This run uses the ASAP7 PDK with modified .lib files. The gates' delay, capacitance and power values were changed, so the results differ from those of the original ASAP7. The other PDK files (.lef, .gds, wire RC) are unchanged.

$ cat src/rtl/timestamp_extender.sv
// Extends the short DUT timestamp from the serial stream to a full-width count in the
// recovered DUT timebase, and tracks the minimum transport delay with acquire/track/loss logic.
module timestamp_extender #(
  parameter int COUNT_W     = 32,
  parameter int IN_W        = 8,
  parameter int ACQ_SAMPLES = 16,
  parameter int DECAY_EDGES = 65536,
  parameter int JITTER_TOL  = 4,
  parameter int LOSS_COUNT  = 8
) (
  input  logic               clk_128M,
  input  logic               rst_128M,
  input  logic               gt_clk_edge_128M,
  input  logic [IN_W-1:0]    timestamp_in,
  input  logic               timestamp_valid,
  output logic [COUNT_W-1:0] timestamp_count,
  output logic [COUNT_W-1:0] sample_ts,
  output logic               sample_ts_valid,
  output logic               sample_late,
  output logic [IN_W-1:0]    offset,
  output logic               offset_adjust,
  output logic               locked
);

  localparam int SCNT_W = $clog2(ACQ_SAMPLES + 1);
  localparam int LCNT_W = $clog2(LOSS_COUNT + 1);
  localparam int DCNT_W = $clog2(DECAY_EDGES + 1);

  localparam logic [SCNT_W-1:0] ACQ_LAST   = SCNT_W'(ACQ_SAMPLES - 1);
  localparam logic [LCNT_W-1:0] LOSS_LAST  = LCNT_W'(LOSS_COUNT - 1);
  localparam logic [DCNT_W-1:0] DECAY_LAST = DCNT_W'(DECAY_EDGES - 1);
  localparam logic [IN_W:0]     TOL        = (IN_W + 1)'(JITTER_TOL);
  localparam logic [IN_W-1:0]   OFFSET_MAX = '1;

  typedef enum logic {
    ACQUIRE = 1'b0,
    TRACK   = 1'b1
  } state_t;

  state_t             state;
  state_t             state_next;
  logic [COUNT_W-1:0] counter;
  logic [SCNT_W-1:0]  sample_cnt;
  logic [LCNT_W-1:0]  late_cnt;
  logic [DCNT_W-1:0]  decay_cnt;

  logic [IN_W-1:0]    delta;
  logic [IN_W:0]      late_limit;
  logic               is_lower;
  logic               is_late;
  logic               acq_done;
  logic               loss;
  logic               decay_step;

  // Delta is taken against the counter before any same-cycle increment; the late
  // threshold is one bit wider so offset + tolerance never wraps.
  always_comb begin
    delta      = counter[IN_W-1:0] - timestamp_in;
    late_limit = {1'b0, offset} + TOL;
    is_lower   = (delta < offset);
    is_late    = ({1'b0, delta} > late_limit);
    decay_step = (state == TRACK) && gt_clk_edge_128M && (decay_cnt == DECAY_LAST);
    state_next = state;
    acq_done   = 1'b0;
    loss       = 1'b0;
    case (state)
      ACQUIRE: begin
        if (timestamp_valid && (sample_cnt == ACQ_LAST)) begin
          acq_done   = 1'b1;
          state_next = TRACK;
        end
      end
      TRACK: begin
        if (timestamp_valid && is_late && (late_cnt == LOSS_LAST)) begin
          loss       = 1'b1;
          state_next = ACQUIRE;
        end
      end
      default: state_next = ACQUIRE;
    endcase
  end

  always_ff @(posedge clk_128M) begin
    if (rst_128M) state <= ACQUIRE;
    else          state <= state_next;
  end

  assign locked = (state == TRACK);

  always_ff @(posedge clk_128M) begin
    if (rst_128M) begin
      counter         <= '0;
      timestamp_count <= '0;
      sample_ts       <= '0;
      sample_ts_valid <= 1'b0;
      sample_late     <= 1'b0;
      offset          <= OFFSET_MAX;
      offset_adjust   <= 1'b0;
      sample_cnt      <= '0;
      late_cnt        <= '0;
      decay_cnt       <= '0;
    end else begin
      counter         <= counter + {{(COUNT_W-1){1'b0}}, gt_clk_edge_128M};
      timestamp_count <= counter;
      sample_ts_valid <= timestamp_valid;
      sample_late     <= timestamp_valid && (state == TRACK) && is_late;
      offset_adjust   <= timestamp_valid && is_lower;

      if (timestamp_valid)
        sample_ts <= counter - {{(COUNT_W-IN_W){1'b0}}, delta};

      // A lowering sample takes priority over a coincident decay step.
      if (loss)
        offset <= OFFSET_MAX;
      else if (timestamp_valid && is_lower)
        offset <= delta;
      else if (decay_step && (offset != OFFSET_MAX))
        offset <= offset + IN_W'(1);

      if (state != ACQUIRE || acq_done)
        sample_cnt <= '0;
      else if (timestamp_valid)
        sample_cnt <= sample_cnt + SCNT_W'(1);

      if (state != TRACK || loss)
        late_cnt <= '0;
      else if (timestamp_valid)
        late_cnt <= is_late ? late_cnt + LCNT_W'(1) : '0;

      if (state != TRACK || loss)
        decay_cnt <= '0;
      else if (gt_clk_edge_128M)
        decay_cnt <= decay_step ? '0 : decay_cnt + DCNT_W'(1);
    end
  end

endmodule

$ cat config.mk
export PLATFORM = asap7
export DESIGN_NAME = timestamp_extender
export DESIGN_NICKNAME = d
export VERILOG_FILES = /design/src/rtl/timestamp_extender.sv
export SDC_FILE = /design/constraint.sdc
export NUM_CORES = 1
export LEC_CHECK = 0
export ABC_CLOCK_PERIOD_IN_PS = 590
export BC_NLDM_LIB_FILES = /design/modified/asap7sc7p5t_AO_RVT_FF_nldm_211120.lib /design/modified/asap7sc7p5t_INVBUF_RVT_FF_nldm_220122.lib /design/modified/asap7sc7p5t_OA_RVT_FF_nldm_211120.lib /design/modified/asap7sc7p5t_SIMPLE_RVT_FF_nldm_211120.lib /design/modified/asap7sc7p5t_SEQ_RVT_FF_nldm_220123.lib
export BUFFER_PORTS_ARGS = -buffer_cell BUFx2_ASAP7_75t_R
export CAP_MARGIN = 30
export CORE_MARGIN = 1.2
export CORE_UTILIZATION = 41
export CORNER = BC
export CTS_CLUSTER_DIAMETER = 30
export DETAILED_ROUTE_END_ITERATION = 10
export PLACE_DENSITY_LB_ADDON = 0.15
export SYNTH_ARGS = -nofsm -noshare
export SYNTH_HDL_FRONTEND = slang
export SYNTH_SLANG_ARGS = --single-unit
$ cat constraint.sdc
# times in ps, capacitances in fF
create_clock -name clk_128M -period 590 [get_ports clk_128M]
set_input_delay 118 -clock clk_128M [delete_from_list [all_inputs] [get_ports clk_128M]]
set_output_delay 118 -clock clk_128M [all_outputs]
set_load 2 [all_outputs]
$ cat asap7_excerpts/config.mk
# Some lines of asap7/config.mk
# The design's config.mk overrides what is set with ?=.
export DONT_USE_CELLS          = *x1p*_ASAP7* *xp*_ASAP7*
export DONT_USE_CELLS          += SDF* ICG*
export IO_PLACER_H             ?= M4
export IO_PLACER_V             ?= M5
export MIN_ROUTING_LAYER       ?= M2
export MIN_CLK_ROUTING_LAYER   ?= M4
export MAX_ROUTING_LAYER       ?= M7
$ cat asap7_excerpts/tech.lef
# Some lines of asap7/lef/asap7_tech_1x_201209.lef
LAYER M2
  TYPE ROUTING ;
  DIRECTION HORIZONTAL ;
  WIDTH 0.018 ;
  PITCH 0.045 0.036 ;
END M2
LAYER M3
  TYPE ROUTING ;
  DIRECTION VERTICAL ;
  PITCH 0.036 ;
  WIDTH 0.018 ;
END M3
LAYER M4
  TYPE ROUTING ;
  DIRECTION HORIZONTAL ;
  PITCH 0.048 ;
  WIDTH 0.024 ;
END M4
LAYER M5
  TYPE ROUTING ;
  DIRECTION VERTICAL ;
  PITCH 0.048 ;
  WIDTH 0.024 ;
END M5
LAYER M6
  TYPE ROUTING ;
  DIRECTION HORIZONTAL ;
  PITCH 0.064 ;
  WIDTH 0.032 ;
END M6
LAYER M7
  TYPE ROUTING ;
  DIRECTION VERTICAL ;
  PITCH 0.064 ;
  WIDTH 0.032 ;
  TYPE ROUTING ;
  DIRECTION VERTICAL ;
END M7
# Some lines of asap7/lef/asap7sc7p5t_28_R_1x_220121a.lef
SITE asap7sc7p5t
  CLASS CORE ;
  SIZE 0.054 BY 0.270 ;
END asap7sc7p5t
$ cat asap7_excerpts/setRC.tcl
# Some lines of asap7/setRC.tcl
# kohm/um and fF/um, for estimates until the routed wires are extracted.
set_layer_rc -layer M2 -resistance 4.62311E-02 -capacitance 1.84542E-01
set_layer_rc -layer M3 -resistance 3.63251E-02 -capacitance 1.53955E-01
set_layer_rc -layer M4 -resistance 2.03083E-02 -capacitance 1.89434E-01
set_layer_rc -layer M5 -resistance 1.93005E-02 -capacitance 1.71593E-01
set_layer_rc -layer M6 -resistance 1.18619E-02 -capacitance 1.76146E-01
set_layer_rc -layer M7 -resistance 1.25311E-02 -capacitance 1.47030E-01
set_wire_rc -signal -resistance 3.23151E-02 -capacitance 1.73323E-01
set_wire_rc -clock -resistance 5.13971E-02 -capacitance 1.44549E-01
$ cat asap7_excerpts/modified/cells.lib
/* modified .lib (not the original values) */
/* An excerpt, not the whole library; the values are the modified ones that the flow read. It holds,
   for a selection of cell families, the type with the most total area after synthesis (run 1). It
   also covers part of the worst setup path after layout (run 1). Some of that path's arcs have
   their delay table, with only the index points near the path's slews and loads. Where several
   tables fit an arc's edges, the slowest sets its delay; tables that set no delay on this path are
   left out. The other tables are samples, cut to their first index points. All files have the units
   and conditions of the first. Other cells, attributes and tables are omitted. */
/* /design/modified/asap7sc7p5t_AO_RVT_FF_nldm_211120.lib (modified) */
library (asap7sc7p5t_AO_RVT_FF_nldm_211120) {
  delay_model : table_lookup;
  capacitive_load_unit (1,ff);
  leakage_power_unit : "1pW";
  time_unit : "1ps";
  voltage_unit : "1V";
  nom_voltage : 0.77;
  lu_table_template (delay_template_7x7_x1) {
    variable_1 : input_net_transition;
    variable_2 : total_output_net_capacitance;
  }
  cell (AO21x1_ASAP7_75t_R) {
    area : 0.08748;
    leakage_power () {
      value : 176.332;
    }
    pin (Y) {
      direction : output;
      function : "(A1 * A2) + (B)";
      max_capacitance : 46.08;
    }
    pin (A1) {
      direction : input;
      capacitance : 0.508407;
      rise_capacitance : 0.508407;
      fall_capacitance : 0.50151;
    }
    pin (A2) {
      direction : input;
      capacitance : 0.520022;
      rise_capacitance : 0.520022;
      fall_capacitance : 0.519881;
    }
    pin (B) {
      direction : input;
      capacitance : 0.52026;
      rise_capacitance : 0.513991;
      fall_capacitance : 0.52026;
    }
  }
  cell (AO31x2_ASAP7_75t_R) {
    area : 0.23328;
    pin (Y) {
      direction : output;
      function : "(A1 * A2 * A3) + (B)";
      max_capacitance : 92.16;
      timing () {
        related_pin : "A3";
        timing_sense : positive_unate;
        timing_type : combinational;
        cell_rise (delay_template_7x7_x1) {
          index_1 ("20, 40, 80");
          index_2 ("1.44, 2.88");
          values ( \
            "31.3521, 35.8591", \
            "34.5184, 39.1016", \
            "39.3647, 44.0493" \
          );
        }
      }
    }
    pin (A1) {
      direction : input;
      capacitance : 1.01402;
      rise_capacitance : 1.0006;
      fall_capacitance : 1.01402;
    }
    pin (A2) {
      direction : input;
      capacitance : 0.949289;
      rise_capacitance : 0.949289;
      fall_capacitance : 0.947945;
    }
    pin (A3) {
      direction : input;
      capacitance : 0.941032;
      rise_capacitance : 0.941032;
      fall_capacitance : 0.939745;
    }
    pin (B) {
      direction : input;
      capacitance : 0.816696;
      rise_capacitance : 0.816696;
      fall_capacitance : 0.816138;
    }
  }
}
/* /design/modified/asap7sc7p5t_INVBUF_RVT_FF_nldm_220122.lib (modified) */
library (asap7sc7p5t_INVBUF_RVT_FF_nldm_211120) {
  lu_table_template (delay_template_7x7_x1) {
    variable_1 : input_net_transition;
    variable_2 : total_output_net_capacitance;
  }
  cell (BUFx2_ASAP7_75t_R) {
    area : 0.0729;
    leakage_power () {
      value : 227.884;
    }
    pin (Y) {
      direction : output;
      function : "A";
      max_capacitance : 92.16;
      timing () {
        related_pin : "A";
        timing_sense : positive_unate;
        timing_type : combinational;
        cell_rise (delay_template_7x7_x1) {
          index_1 ("5, 10");
          index_2 ("1.44, 2.88");
          values ( \
            "13.7313, 16.206", \
            "15.3813, 17.8496" \
          );
        }
      }
    }
    pin (A) {
      direction : input;
      capacitance : 0.490486;
      rise_capacitance : 0.490486;
      fall_capacitance : 0.4902;
    }
  }
  cell (INVx1_ASAP7_75t_R) {
    area : 0.04374;
    leakage_power () {
      value : 54.4691;
    }
    pin (Y) {
      direction : output;
      function : "!A";
      max_capacitance : 46.08;
      timing () {
        related_pin : "A";
        timing_sense : negative_unate;
        timing_type : combinational;
        cell_rise (delay_template_7x7_x1) {
          index_1 ("5, 10, 20");
          index_2 ("0.72, 1.44");
          values ( \
            "4.89066, 6.75026", \
            "6.28242, 8.33379", \
            "8.25202, 10.9769" \
          );
        }
      }
    }
    pin (A) {
      direction : input;
      capacitance : 0.574321;
      rise_capacitance : 0.57429;
      fall_capacitance : 0.574321;
    }
  }
}
/* /design/modified/asap7sc7p5t_OA_RVT_FF_nldm_211120.lib (modified) */
library (asap7sc7p5t_OA_RVT_FF_nldm_211120) {
  lu_table_template (delay_template_7x7_x1) {
    variable_1 : input_net_transition;
    variable_2 : total_output_net_capacitance;
  }
  cell (OA211x2_ASAP7_75t_R) {
    area : 0.11664;
    leakage_power () {
      value : 165.904;
    }
    pin (Y) {
      direction : output;
      function : "(A1 * B * C) + (A2 * B * C)";
      max_capacitance : 92.16;
      timing () {
        related_pin : "A1";
        timing_sense : positive_unate;
        timing_type : combinational;
        cell_rise (delay_template_7x7_x1) {
          index_1 ("5, 10");
          index_2 ("1.44, 2.88, 5.76");
          values ( \
            "28.0706, 32.2531, 39.161", \
            "30.1291, 34.1729, 41.114" \
          );
        }
      }
    }
    pin (A1) {
      direction : input;
      capacitance : 0.557401;
      rise_capacitance : 0.552738;
      fall_capacitance : 0.557401;
    }
    pin (A2) {
      direction : input;
      capacitance : 0.587532;
      rise_capacitance : 0.587169;
      fall_capacitance : 0.587532;
    }
    pin (B) {
      direction : input;
      capacitance : 0.450128;
      rise_capacitance : 0.450128;
      fall_capacitance : 0.4432;
    }
    pin (C) {
      direction : input;
      capacitance : 0.460679;
      rise_capacitance : 0.460679;
      fall_capacitance : 0.452316;
    }
  }
}
/* /design/modified/asap7sc7p5t_SIMPLE_RVT_FF_nldm_211120.lib (modified) */
library (asap7sc7p5t_SIMPLE_RVT_FF_nldm_250407) {
  lu_table_template (delay_template_7x7) {
    variable_1 : input_net_transition;
    variable_2 : total_output_net_capacitance;
  }
  power_lut_template (power_template_7x7) {
    variable_1 : input_transition_time;
    variable_2 : total_output_net_capacitance;
  }
  cell (AND3x1_ASAP7_75t_R) {
    area : 0.08748;
    cell_leakage_power : 89.6304;
    leakage_power () {
      value : 89.6304;
    }
    pin (Y) {
      direction : output;
      function : "(A * B * C)";
      max_capacitance : 46.08;
      timing () {
        related_pin : "A";
        timing_sense : positive_unate;
        timing_type : combinational;
        cell_rise (delay_template_7x7) {
          index_1 ("5, 10");
          index_2 ("0.72, 1.44, 2.88");
          values ( \
            "26.6171, 30.9431, 38.3299", \
            "28.7391, 33.041, 40.4164" \
          );
        }
      }
      internal_power () {
        related_pin : "C";
        rise_power (power_template_7x7) {
          index_1 ("5, 10, 20");
          index_2 ("0.72, 1.44");
          values ( \
            "0.369367, 0.379398", \
            "0.358476, 0.368399", \
            "0.348371, 0.354862" \
          );
        }
      }
    }
    pin (A) {
      direction : input;
      capacitance : 0.601056;
      rise_capacitance : 0.600228;
      fall_capacitance : 0.601056;
    }
    pin (B) {
      direction : input;
      capacitance : 0.563451;
      rise_capacitance : 0.563451;
      fall_capacitance : 0.553174;
    }
    pin (C) {
      direction : input;
      capacitance : 0.593784;
      rise_capacitance : 0.593784;
      fall_capacitance : 0.5828;
    }
  }
  cell (MAJx2_ASAP7_75t_R) {
    area : 0.13122;
    cell_leakage_power : 280.652;
    leakage_power () {
      value : 280.652;
    }
    pin (Y) {
      direction : output;
      function : "(A * B) + (A * C) + (B * C)";
      max_capacitance : 92.16;
      timing () {
        related_pin : "C";
        timing_sense : positive_unate;
        timing_type : combinational;
        when : "(A * !B)";
        cell_rise (delay_template_7x7) {
          index_1 ("10, 20");
          index_2 ("11.52, 23.04");
          values ( \
            "59.1946, 86.5359", \
            "62.6252, 89.9765" \
          );
        }
      }
    }
    pin (A) {
      direction : input;
      capacitance : 0.613883;
      rise_capacitance : 0.613883;
      fall_capacitance : 0.613598;
    }
    pin (B) {
      direction : input;
      capacitance : 1.16315;
      rise_capacitance : 1.15287;
      fall_capacitance : 1.16315;
    }
    pin (C) {
      direction : input;
      capacitance : 1.00167;
      rise_capacitance : 0.999294;
      fall_capacitance : 1.00167;
    }
  }
  cell (NAND2x1_ASAP7_75t_R) {
    area : 0.08748;
    cell_leakage_power : 179.636;
    leakage_power () {
      value : 179.636;
    }
    pin (Y) {
      direction : output;
      function : "(!A) + (!B)";
      max_capacitance : 46.08;
    }
    pin (A) {
      direction : input;
      capacitance : 0.809235;
      rise_capacitance : 0.809235;
      fall_capacitance : 0.783983;
    }
    pin (B) {
      direction : input;
      capacitance : 0.810412;
      rise_capacitance : 0.809205;
      fall_capacitance : 0.810412;
    }
  }
  cell (NAND3x1_ASAP7_75t_R) {
    area : 0.16038;
    pin (Y) {
      direction : output;
      function : "(!A) + (!B) + (!C)";
      max_capacitance : 46.08;
      timing () {
        related_pin : "B";
        timing_sense : negative_unate;
        timing_type : combinational;
        cell_rise (delay_template_7x7) {
          index_1 ("20, 40");
          index_2 ("1.44, 2.88, 5.76");
          values ( \
            "17.501, 21.8316, 30.2557", \
            "23.159, 28.6182, 37.7383" \
          );
        }
      }
    }
    pin (A) {
      direction : input;
      capacitance : 1.06551;
      rise_capacitance : 1.0622;
      fall_capacitance : 1.06551;
    }
    pin (B) {
      direction : input;
      capacitance : 1.03647;
      rise_capacitance : 1.03647;
      fall_capacitance : 1.00281;
    }
    pin (C) {
      direction : input;
      capacitance : 1.00006;
      rise_capacitance : 1.00006;
      fall_capacitance : 0.962782;
    }
  }
  cell (NOR2x1_ASAP7_75t_R) {
    area : 0.08748;
    cell_leakage_power : 57.7999;
    leakage_power () {
      value : 57.7999;
    }
    pin (Y) {
      direction : output;
      function : "(!A * !B)";
      max_capacitance : 46.08;
      timing () {
        related_pin : "B";
        timing_sense : negative_unate;
        timing_type : combinational;
        cell_rise (delay_template_7x7) {
          index_1 ("40, 80");
          index_2 ("0.72, 1.44, 2.88");
          values ( \
            "20.3327, 26.7373, 37.0587", \
            "25.8277, 34.2129, 47.8387" \
          );
        }
      }
    }
    pin (A) {
      direction : input;
      capacitance : 1.05676;
      rise_capacitance : 1.02117;
      fall_capacitance : 1.05676;
    }
    pin (B) {
      direction : input;
      capacitance : 1.07106;
      rise_capacitance : 1.07106;
      fall_capacitance : 1.06916;
    }
  }
  cell (OR2x2_ASAP7_75t_R) {
    area : 0.08748;
    cell_leakage_power : 243.502;
    leakage_power () {
      value : 243.502;
    }
    pin (Y) {
      direction : output;
      function : "(A) + (B)";
      max_capacitance : 92.16;
    }
    pin (A) {
      direction : input;
      capacitance : 0.419107;
      rise_capacitance : 0.409903;
      fall_capacitance : 0.419107;
    }
    pin (B) {
      direction : input;
      capacitance : 0.417591;
      rise_capacitance : 0.417591;
      fall_capacitance : 0.417174;
    }
  }
  cell (OR4x1_ASAP7_75t_R) {
    area : 0.10206;
    pin (Y) {
      direction : output;
      function : "(A) + (B) + (C) + (D)";
      max_capacitance : 46.08;
      timing () {
        related_pin : "C";
        timing_sense : positive_unate;
        timing_type : combinational;
        cell_fall (delay_template_7x7) {
          index_1 ("20, 40, 80");
          index_2 ("0.72, 1.44");
          values ( \
            "43.4441, 47.9429", \
            "48.1152, 52.784", \
            "55.4084, 60.1987" \
          );
        }
      }
    }
    pin (A) {
      direction : input;
      capacitance : 0.479559;
      rise_capacitance : 0.479559;
      fall_capacitance : 0.478427;
    }
    pin (B) {
      direction : input;
      capacitance : 0.447961;
      rise_capacitance : 0.439565;
      fall_capacitance : 0.447961;
    }
    pin (C) {
      direction : input;
      capacitance : 0.447004;
      rise_capacitance : 0.437756;
      fall_capacitance : 0.447004;
    }
    pin (D) {
      direction : input;
      capacitance : 0.460223;
      rise_capacitance : 0.450169;
      fall_capacitance : 0.460223;
    }
  }
  cell (XNOR2x2_ASAP7_75t_R) {
    area : 0.16038;
    cell_leakage_power : 243.897;
    leakage_power () {
      value : 243.897;
    }
    pin (Y) {
      direction : output;
      function : "(A * B) + (!A * !B)";
      max_capacitance : 92.16;
      timing () {
        related_pin : "A";
        timing_sense : non_unate;
        timing_type : combinational;
        cell_rise (delay_template_7x7) {
          index_1 ("5, 10");
          index_2 ("1.44, 2.88, 5.76");
          values ( \
            "31.1029, 34.504, 40.6103", \
            "32.8361, 36.2452, 42.3453" \
          );
        }
      }
      internal_power () {
        related_pin : "B";
        rise_power (power_template_7x7) {
          index_1 ("5, 10, 20");
          index_2 ("1.44, 2.88");
          values ( \
            "1.64001, 1.66589", \
            "1.62435, 1.64868", \
            "1.61485, 1.63967" \
          );
        }
      }
    }
    pin (A) {
      direction : input;
      capacitance : 0.984838;
      rise_capacitance : 0.979005;
      fall_capacitance : 0.984838;
    }
    pin (B) {
      direction : input;
      capacitance : 0.923049;
      rise_capacitance : 0.923049;
      fall_capacitance : 0.835577;
    }
  }
}
/* /design/modified/asap7sc7p5t_SEQ_RVT_FF_nldm_220123.lib (modified) */
library (asap7sc7p5t_SEQ_RVT_FF_nldm_220123) {
  lu_table_template (delay_template_7x7) {
    variable_1 : input_net_transition;
    variable_2 : total_output_net_capacitance;
  }
  power_lut_template (passive_power_template_7x1) {
    variable_1 : input_transition_time;
  }
  cell (DFFHQNx1_ASAP7_75t_R) {
    area : 0.2916;
    leakage_power () {
      value : 244.131;
    }
    pin (QN) {
      direction : output;
      function : "IQN";
      max_capacitance : 46.08;
      timing () {
        related_pin : "CLK";
        timing_sense : non_unate;
        timing_type : rising_edge;
        cell_fall (delay_template_7x7) {
          index_1 ("10, 20");
          index_2 ("5.76, 11.52");
          values ( \
            "81.5678, 104.746", \
            "85.8269, 109.052" \
          );
        }
      }
    }
    pin (CLK) {
      direction : input;
      capacitance : 0.391508;
      rise_capacitance : 0.388087;
      fall_capacitance : 0.391508;
      internal_power () {
        when : "(!D * !QN)";
        fall_power (passive_power_template_7x1) {
          index_1 ("5, 10, 20");
          values ( \
            "0.627747, 0.62268, 0.61817" \
          );
        }
      }
    }
    pin (D) {
      direction : input;
      capacitance : 0.466012;
      rise_capacitance : 0.466012;
      fall_capacitance : 0.464442;
    }
    ff (IQN,IQNN) {
      clocked_on : "CLK";
      next_state : "!D";
    }
  }
}
The following results are with the modified .lib, not the original.
== The excerpt's cells in the synthesized netlist (run 1) ==
Cells by type
  DFFHQNx1: number 134, area 39.074 µm²
  XNOR2x2: number 47, area 7.538 µm²
  AND3x1: number 57, area 4.986 µm²
  NOR2x1: number 57, area 4.986 µm²
  NAND2x1: number 52, area 4.549 µm²
  BUFx2: number 54, area 3.937 µm²
  INVx1: number 86, area 3.762 µm²
  OA211x2: number 26, area 3.033 µm²
  OR2x2: number 25, area 2.187 µm²
  AO21x1: number 22, area 1.925 µm²
  OR4x1: number 13, area 1.327 µm²
  AO31x2: number 3, area 0.700 µm²
  MAJx2: number 5, area 0.656 µm²
  NAND3x1: number 4, area 0.642 µm²
  other types (26): number 192, area 22.337 µm²
  all cells: number 777, area 101.637 µm²

== Cell delays on the worst setup path of the routed design (run 1) ==
Loads are pin plus wire capacitance. Wire resistance can move a delay away from a plain table lookup.
Start of the path
  path type: register to register
  clock arrival at the launching flip-flop: 62.2 ps
Arc by arc
  DFFHQNx1: timing arc CLK to QN, edge in and out rise to fall, input wire delay 0.0 ps, input slew 11.6 ps, fanout 8, load 6.50 fF, cell delay 84.6 ps
  AO222x2: timing arc A1 to Y, edge in and out fall to fall, input wire delay 1.6 ps, input slew 68.0 ps, fanout 3, load 2.94 fF, cell delay 75.4 ps
  NAND3x1: timing arc B to Y, edge in and out fall to rise, input wire delay 0.4 ps, input slew 27.8 ps, fanout 4, load 3.37 fF, cell delay 25.8 ps
  AOI211x1: timing arc A1 to Y, edge in and out rise to fall, input wire delay 0.4 ps, input slew 33.7 ps, fanout 4, load 3.74 fF, cell delay 51.2 ps
  NOR2x1: timing arc B to Y, edge in and out fall to rise, input wire delay 0.2 ps, input slew 79.0 ps, fanout 2, load 1.68 fF, cell delay 36.2 ps
  AO221x1: timing arc A2 to Y, edge in and out rise to rise, input wire delay 0.1 ps, input slew 48.0 ps, fanout 1, load 1.10 fF, cell delay 49.8 ps
  AO31x2: timing arc A3 to Y, edge in and out rise to rise, input wire delay 0.1 ps, input slew 21.6 ps, fanout 1, load 1.16 fF, cell delay 30.7 ps
  MAJx2: timing arc C to Y, edge in and out rise to rise, input wire delay 0.1 ps, input slew 15.5 ps, fanout 16, load 14.44 fF, cell delay 66.5 ps
  AOI211x1: timing arc A2 to Y, edge in and out rise to fall, input wire delay 2.7 ps, input slew 88.9 ps, fanout 1, load 0.56 fF, cell delay 46.1 ps
  OR4x1: timing arc C to Y, edge in and out fall to fall, input wire delay 0.0 ps, input slew 51.0 ps, fanout 1, load 0.56 fF, cell delay 49.1 ps
End of the path
  data arrival time: 583.3 ps
  required time: 646.1 ps
  path slack: 62.7 ps

The following results are with the modified .lib, not the original.
==> impl_metrics.py, run 1 <==
metrics = {
    "clock_network": {
        "cts_tree": "built",
        "cts_root_buf": "BUFx4",
        "insertion_delay_ps": 63,
        "numCtsBuffers": 17,
        "cts.path.max_buffers": 2,
        "cts_sinks": 134,
        "postCtsSetupRepairBufs": 0,
        "h-tree-depth": 4,
        "cts_resized": 0,
        "cts_hold_buf": 0,
        "clk_pin_slew_ps": 12,
    },
    "synth": {
        "syn_inst": 777,
        "ys_seq_area_share_pct": 38.4,
        "syn_area_um2": 102,
        "synth_seq_cells": 134,
        "synth_fp_nets": 789,
        "synth_cell_types": 40,
        "syn_area_per_cell_um2": 0.131,
        "yosysWarningCount": 1,
    },
    "job": {
        "maxCapViolCount": 0,
    },
    "setup_path": {
        "cpPeakStageDelay_ps": 85,
        "critPathArrivalTime_ps": 583,
        "reg2reg_slack_ps": 63,
        "ff2ff_path_depth": 9,
        "critical-path-top-delay-family": "compound AO/OA/AOI/OAI gates",
        "crit_path_frequent_cell": "AOI211x1",
        "reg2reg_to": "offset[2]$_SDFFE_PP1P_",
        "slowest_stage": "DFFHQNx1",
        "timing.rr.start": "counter[0]$_SDFF_PP0_",
        "crit_required_ps": 646,
        "path_max_fanout": 16,
        "worstSetupPathType": "register to register",
        "worst-path-buf-inv": 0,
        "start_kind": "register",
        "crit_chain": "AO222x2, NAND3x1, AOI211x1, NOR2x1, AO221x1, AO31x2, MAJx2, AOI211x1, OR4x1",
        "crit_path_end_kind": "register",
    },
    "sta": {
        "finalCriticalPeriod_ps": 527,
        "setup_tns_ps": 0,
        "fin_skew_ps": 4.71,
        "slew_viol_final": 0,
        "worst_slew_pin_slew_ps": 189,
        "fin_crit_sh_pct": 89.4,
        "setup_ws_ps": 62.7,
        "setup_violations": 0,
        "slew_headroom_pct": 41.0,
        "fmax_ghz": 1.90,
        "rsz0062_at_grt": "false",
        "hold_viol_final": 0,
    },
    "drt": {
        "drc_errors": 0,
        "viasPerCell": 6.98,
        "drt.antenna.violating_nets": 0,
        "first_pass_iters": 3,
        "wire_per_inst_um": 1.98,
        "vias": 6807,
        "drt_iter0_drc": 99,
        "wl_um": 1930,
    },
    "grt": {
        "use_m3_pct": 13.8,
        "gr-max-usage-layer": "M2",
        "grt_pass1_wl_um": 3100,
        "grt_overflow": 0,
        "grt_use_m4_pct": 2.20,
        "grt_pass1_vias": 6388,
        "grt_use_m2_pct": 17.3,
        "grt_max_degree": 49,
        "grt_use_total_pct": 7.21,
    },
    "pwr": {
        "p_leak_uw": 0.138,
        "p_per_area_mw_per_mm2": 6660,
        "ir_drop_mv": 2.03,
    },
    "worst_hold_path": {
        "whs_path_depth": 2,
        "holdCritStartpoint": "decay_cnt[16]$_SDFFE_PP0P_",
        "worstHoldEndpoint": "decay_cnt[16]$_SDFFE_PP0P_",
        "hold_path_class": "register to register",
    },
    "placed_design": {
        "hpwl_um": 1380,
        "place_ws_ps": 12.7,
        "port_buffers": 87,
        "routabilityCongestion": 0.535,
    },
    "floorplan": {
        "pin_count": 88,
        "initial_core_util_pct": 42.2,
        "rows": 57,
        "design.die.area_um2": 329,
        "chipWidth_um": 18.1,
        "coreArea_um2": 241,
        "die_y_um": 18.1,
    },
    "final_layout": {
        "final_common_cell": "DFFHQNx1",
        "num-nets-final": 860,
        "drive_gt1_share_pct": 37.9,
        "final_cell_mix": "134 x DFFHQNx1, 88 x BUFx2, 86 x INVx1",
        "diodes": 0,
        "syn_to_final_growth_pct": 12.5,
    },
    "run_status": {
        "status": "complete, no violations",
    },
}
## registers in the layout (all words and copies together), names as in the netlist
signal / flops
offset_adjust: 1
decay_cnt: 17
sample_ts: 32
offset: 8
timestamp_count: 32
counter: 32
sample_ts_valid: 1
late_cnt: 4
locked: 1
sample_late: 1
sample_cnt: 5
## logic make-up (layout without fill, tap and decap cells)
kind of cell / count (synthesis) / count (layout) / share of synthesized area, %
fa+ha+maj: 5 / 5 / 0.646
compound gates: 117 / 117 / 14.3
simple gates: 315 / 315 / 28.9
flops: 134 / 134 / 38.4
xor+xnor: 61 / 61 / 9.63
buf+inv: 145 / 229 / 8.12
## synthesized netlist by cell type (all sizes together)
cell type | number | area, um2
AO221 | 1 | 0.146
AOI22 | 4 | 0.583
OR2 | 29 | 2.65
OA31 | 1 | 0.219
OA211 | 26 | 3.03
AOI211 | 7 | 1.22
AOI21 | 9 | 1.05
OA21 | 12 | 1.22
AO32 | 3 | 0.350
DFFHQN | 134 | 39.1
AO211 | 4 | 0.933
AO21 | 22 | 1.92
AND3 | 57 | 4.99
XNOR2 | 47 | 7.54
AND4 | 21 | 2.14
AO222 | 1 | 0.175
AND5 | 5 | 0.583
NOR2 | 57 | 4.99
OR4 | 13 | 1.33
OR5 | 9 | 1.05
OAI21 | 19 | 2.22
AO22 | 3 | 0.394
NAND3 | 4 | 0.642
NAND2 | 52 | 4.55
BUF | 59 | 4.49
XOR2 | 14 | 2.25
MAJ | 5 | 0.656
AND2 | 34 | 3.03
OA222 | 1 | 0.175
OR3 | 31 | 2.95
INV | 86 | 3.76
NOR3 | 3 | 0.481
OAI22 | 1 | 0.146
AO31 | 3 | 0.700
## how the worst max path moves through the flow
stage	from	to	slack, ps	cells after the start
final	counter[0]$_SDFF_PP0_	offset[2]$_SDFFE_PP1P_	63	9
after global routing	counter[0]$_SDFF_PP0_	decay_cnt[10]$_SDFFE_PP0P_	48	11
after CTS	counter[2]$_SDFF_PP0_	counter[31]$_SDFF_PP0_	65	10
after detailed placement	timestamp_in[0]	offset[2]$_SDFFE_PP1P_	13	10
after global placement	timestamp_in[0]	offset[2]$_SDFFE_PP1P_	18	10
after floorplan	gt_clk_edge_128M	counter[31]$_SDFF_PP0_	16	10
## through the flow
stage / cell area [um2] / hold WS, ps / power, uW / utilization, % / std cells
2_1_floorplan: 102 / 58.1 / 423 / - / 777
3_3_place_gp: 109 / 59.7 / 444 / 45.2 / 943
3_5_place_dp: 109 / 59.4 / 445 / 45.2 / 943
4_1_cts: 114 / 61.7 / 767 / 47.4 / 975
5_1_grt: 114 / 64.1 / 784 / 47.4 / 975
6_report: 114 / 62.1 / 761 / 47.4 / 975
## per-layer routing
layer | wire, um | vias up
M5 | 48 | 0
M6 | 0 | 0
M4 | 128 | 69
M7 | 0 | -
M2 | 837 | 3705
M1 | - | 2729
M3 | 911 | 304
## tightest hold or removal path, cell delays in order (launching register included)
cell and delay (ps):
DFFHQNx1 55, INVx1 7, AND4x1 18
## layout make-up
cell class / instances / area, um2
Clock inverter: 13 / 1.71
Timing Repair Buffer: 111 / 8.44
Sequential cell: 134 / 39.1
Clock buffer: 19 / 3.67
Inverter: 86 / 3.76
Fill cell: 1263 / 127
Tap cell: 114 / 3.32
Multi-Input combinational cell: 498 / 54.3
## report_power, final
| group | switching [uW] | internal [uW] | leakage, uW |
|---|---|---|---|
| Sequential | 6.78 | 304 | 0.0351 |
| Combinational | 61.0 | 64.3 | 0.0921 |
| Clock | 135 | 191 | 0.0108 |
| Total | 203 | 559 | 0.138 |
Note: power is estimated with default switching activity, not from simulation.
==> run 2: changes to the inputs <==
--- a/config.mk
+++ b/config.mk
@@ -12,6 +12,7 @@
 export CORE_MARGIN = 1.2
 export CORE_UTILIZATION = 41
 export CORNER = BC
+export CTS_BUF_LIST = BUFx8_ASAP7_75t_R BUFx16f_ASAP7_75t_R
 export CTS_CLUSTER_DIAMETER = 30
 export DETAILED_ROUTE_END_ITERATION = 10
 export PLACE_DENSITY_LB_ADDON = 0.15
The following results are with the modified .lib, not the original.
==> impl_metrics.py, run 2 (synthesis results as in run 1) <==
metrics = {
    "sta": {
        "setup_ws_ps": 59.9,
        "fmax_ghz": 1.89,
        "fin_skew_ps": 5.79,
        "finalCriticalPeriod_ps": 530,
        "rsz0062_at_grt": "false",
        "slew_viol_final": 0,
        "setup_violations": 0,
        "slew_headroom_pct": 40.6,
        "worst_slew_pin_slew_ps": 190,
        "fin_crit_sh_pct": 89.8,
        "hold_viol_final": 0,
        "setup_tns_ps": 0,
    },
    "setup_path": {
        "critPathArrivalTime_ps": 579,
        "timing.rr.start": "counter[0]$_SDFF_PP0_",
        "reg2reg_slack_ps": 60,
        "crit_path_frequent_cell": "AOI211x1",
        "worst-path-buf-inv": 0,
        "worstSetupPathType": "register to register",
        "path_max_fanout": 16,
        "critical-path-top-delay-family": "compound AO/OA/AOI/OAI gates",
        "crit_chain": "AO222x2, NAND3x1, AOI211x1, NOR2x1, AO221x1, AO31x2, MAJx2, AOI211x1, OR4x1",
        "worst-path-stages": 9,
        "endpoint": "offset[2]$_SDFFE_PP1P_",
        "crit_path_end_kind": "register",
        "crit_start": "counter[0]$_SDFF_PP0_",
        "reg2reg_to": "offset[2]$_SDFFE_PP1P_",
        "slowest_stage": "DFFHQNx1",
        "crit_required_ps": 639,
        "cpPeakStageDelay_ps": 84,
        "start_kind": "register",
        "ff2ff_path_depth": 9,
    },
    "final_layout": {
        "diodes": 0,
        "final_cell_mix": "134 x DFFHQNx1, 87 x INVx1, 87 x BUFx2",
        "syn_to_final_growth_pct": 14.2,
        "final_util_pct": 48.1,
        "drive_gt1_share_pct": 37.7,
        "num-nets-final": 860,
        "final_common_cell": "DFFHQNx1",
        "fillCellCount": 1250,
        "largestRegisters": "counter x32, sample_ts x32, timestamp_count x32",
        "regArea_um2": 39.1,
        "design_area_um2": 116,
        "multi_input_area_um2": 54.3,
    },
    "placed_design": {
        "hpwl_um": 1380,
        "place_ws_ps": 12.7,
        "routabilityCongestion": 0.535,
        "placed_area_um2": 109,
        "port_buffers": 87,
    },
    "pwr": {
        "p_leak_uw": 0.143,
        "p_per_area_mw_per_mm2": 7450,
        "ir_drop_mv": 2.84,
    },
    "clock_network": {
        "cts.path.max_buffers": 2,
        "clk_pin_slew_ps": 10,
        "cts_tree": "built",
        "h-tree-depth": 4,
        "postCtsSetupRepairBufs": 0,
        "cts_resized": 0,
        "cts_sinks": 134,
        "insertion_delay_ps": 60,
        "numCtsBuffers": 17,
        "cts_hold_buf": 0,
        "cts_root_buf": "BUFx8",
    },
    "floorplan": {
        "coreArea_um2": 241,
        "initial_core_util_pct": 42.2,
        "rows": 57,
        "die_y_um": 18.1,
        "chipWidth_um": 18.1,
        "pin_count": 88,
        "design.die.area_um2": 329,
    },
    "drt": {
        "drt_iter0_drc": 82,
        "drt.antenna.violating_nets": 0,
        "wire_per_inst_um": 1.98,
        "viasPerCell": 6.97,
        "m4_length_um": 121,
        "m3_length_um": 911,
        "first_pass_iters": 3,
        "vias": 6800,
        "wl_m2_um": 852,
        "wl_um": 1940,
        "drc_errors": 0,
    },
    "job": {
        "maxCapViolCount": 0,
    },
    "run_status": {
        "status": "complete, no violations",
    },
    "grt": {
        "grt_pass1_wl_um": 3110,
        "grt_use_total_pct": 7.25,
        "grt_overflow": 0,
        "grt_max_degree": 49,
        "grt_pass1_vias": 6384,
    },
    "worst_hold_path": {
        "hold_path_class": "register to register",
    },
}
-- run 2: power by group --
part | total [uW] | switching [uW] | internal [uW]
Sequential | 312 | 6.78 | 305
Clock | 428 | 153 | 274
Combinational | 125 | 61.0 | 64.3
-- run 2: cell type report --
type | count | share of cell area [%]
clock buffer | 17 | 4.57
clock inverter | 15 | 1.56
inverter | 86 | 3.24
tap | 114 | 2.87
timing repair buffer | 111 | 7.28
multi-input combinational | 498 | 46.8
sequential | 134 | 33.7
-- run 2: worst min path at each step --
stage / startpoint / to / slack (ps) / cells after the start
final: decay_cnt[16]$_SDFFE_PP0P_ / decay_cnt[16]$_SDFFE_PP0P_ / 62 / 2
after floorplan: decay_cnt[16]$_SDFFE_PP0P_ / decay_cnt[16]$_SDFFE_PP0P_ / 58 / 2
after global routing: sample_cnt[4]$_SDFFE_PP0P_ / sample_cnt[4]$_SDFFE_PP0P_ / 64 / 2
after CTS: decay_cnt[16]$_SDFFE_PP0P_ / decay_cnt[16]$_SDFFE_PP0P_ / 62 / 2
after detailed placement: decay_cnt[16]$_SDFFE_PP0P_ / decay_cnt[16]$_SDFFE_PP0P_ / 59 / 2
after global placement: decay_cnt[16]$_SDFFE_PP0P_ / decay_cnt[16]$_SDFFE_PP0P_ / 60 / 2
-- run 2: metrics by stage --
| step | hold slack, ps | total power [uW] | cells |
|---|---|---|---|
| 4_1_cts | 61.6 | 870 | 975 |
| 6_report | 62.4 | 865 | 975 |
| 5_1_grt | 64.1 | 887 | 975 |
| 3_3_place_gp | 59.7 | 444 | 943 |
| 3_5_place_dp | 59.4 | 445 | 943 |
| 2_1_floorplan | 58.1 | 423 | 777 |
-- run 2: worst min-delay path: cells and delay by family (launching register included) --
family / cells / cell delay [ps]
flip-flops: 1 / 55
AND/OR/NAND/NOR: 1 / 18
buffers and inverters: 1 / 7
-- run 2: per-layer routing --
metal / share of wire (%) / GRT usage, % / vias up
M3: 47 / 13.9 / 273
M4: 6.3 / 2.21 / 74
M6: 0 / 0 / 0
M1: - / - / 2729
M2: 44 / 17.4 / 3724
M7: 0 / 0 / -
M5: 2.5 / 1.98 / 0
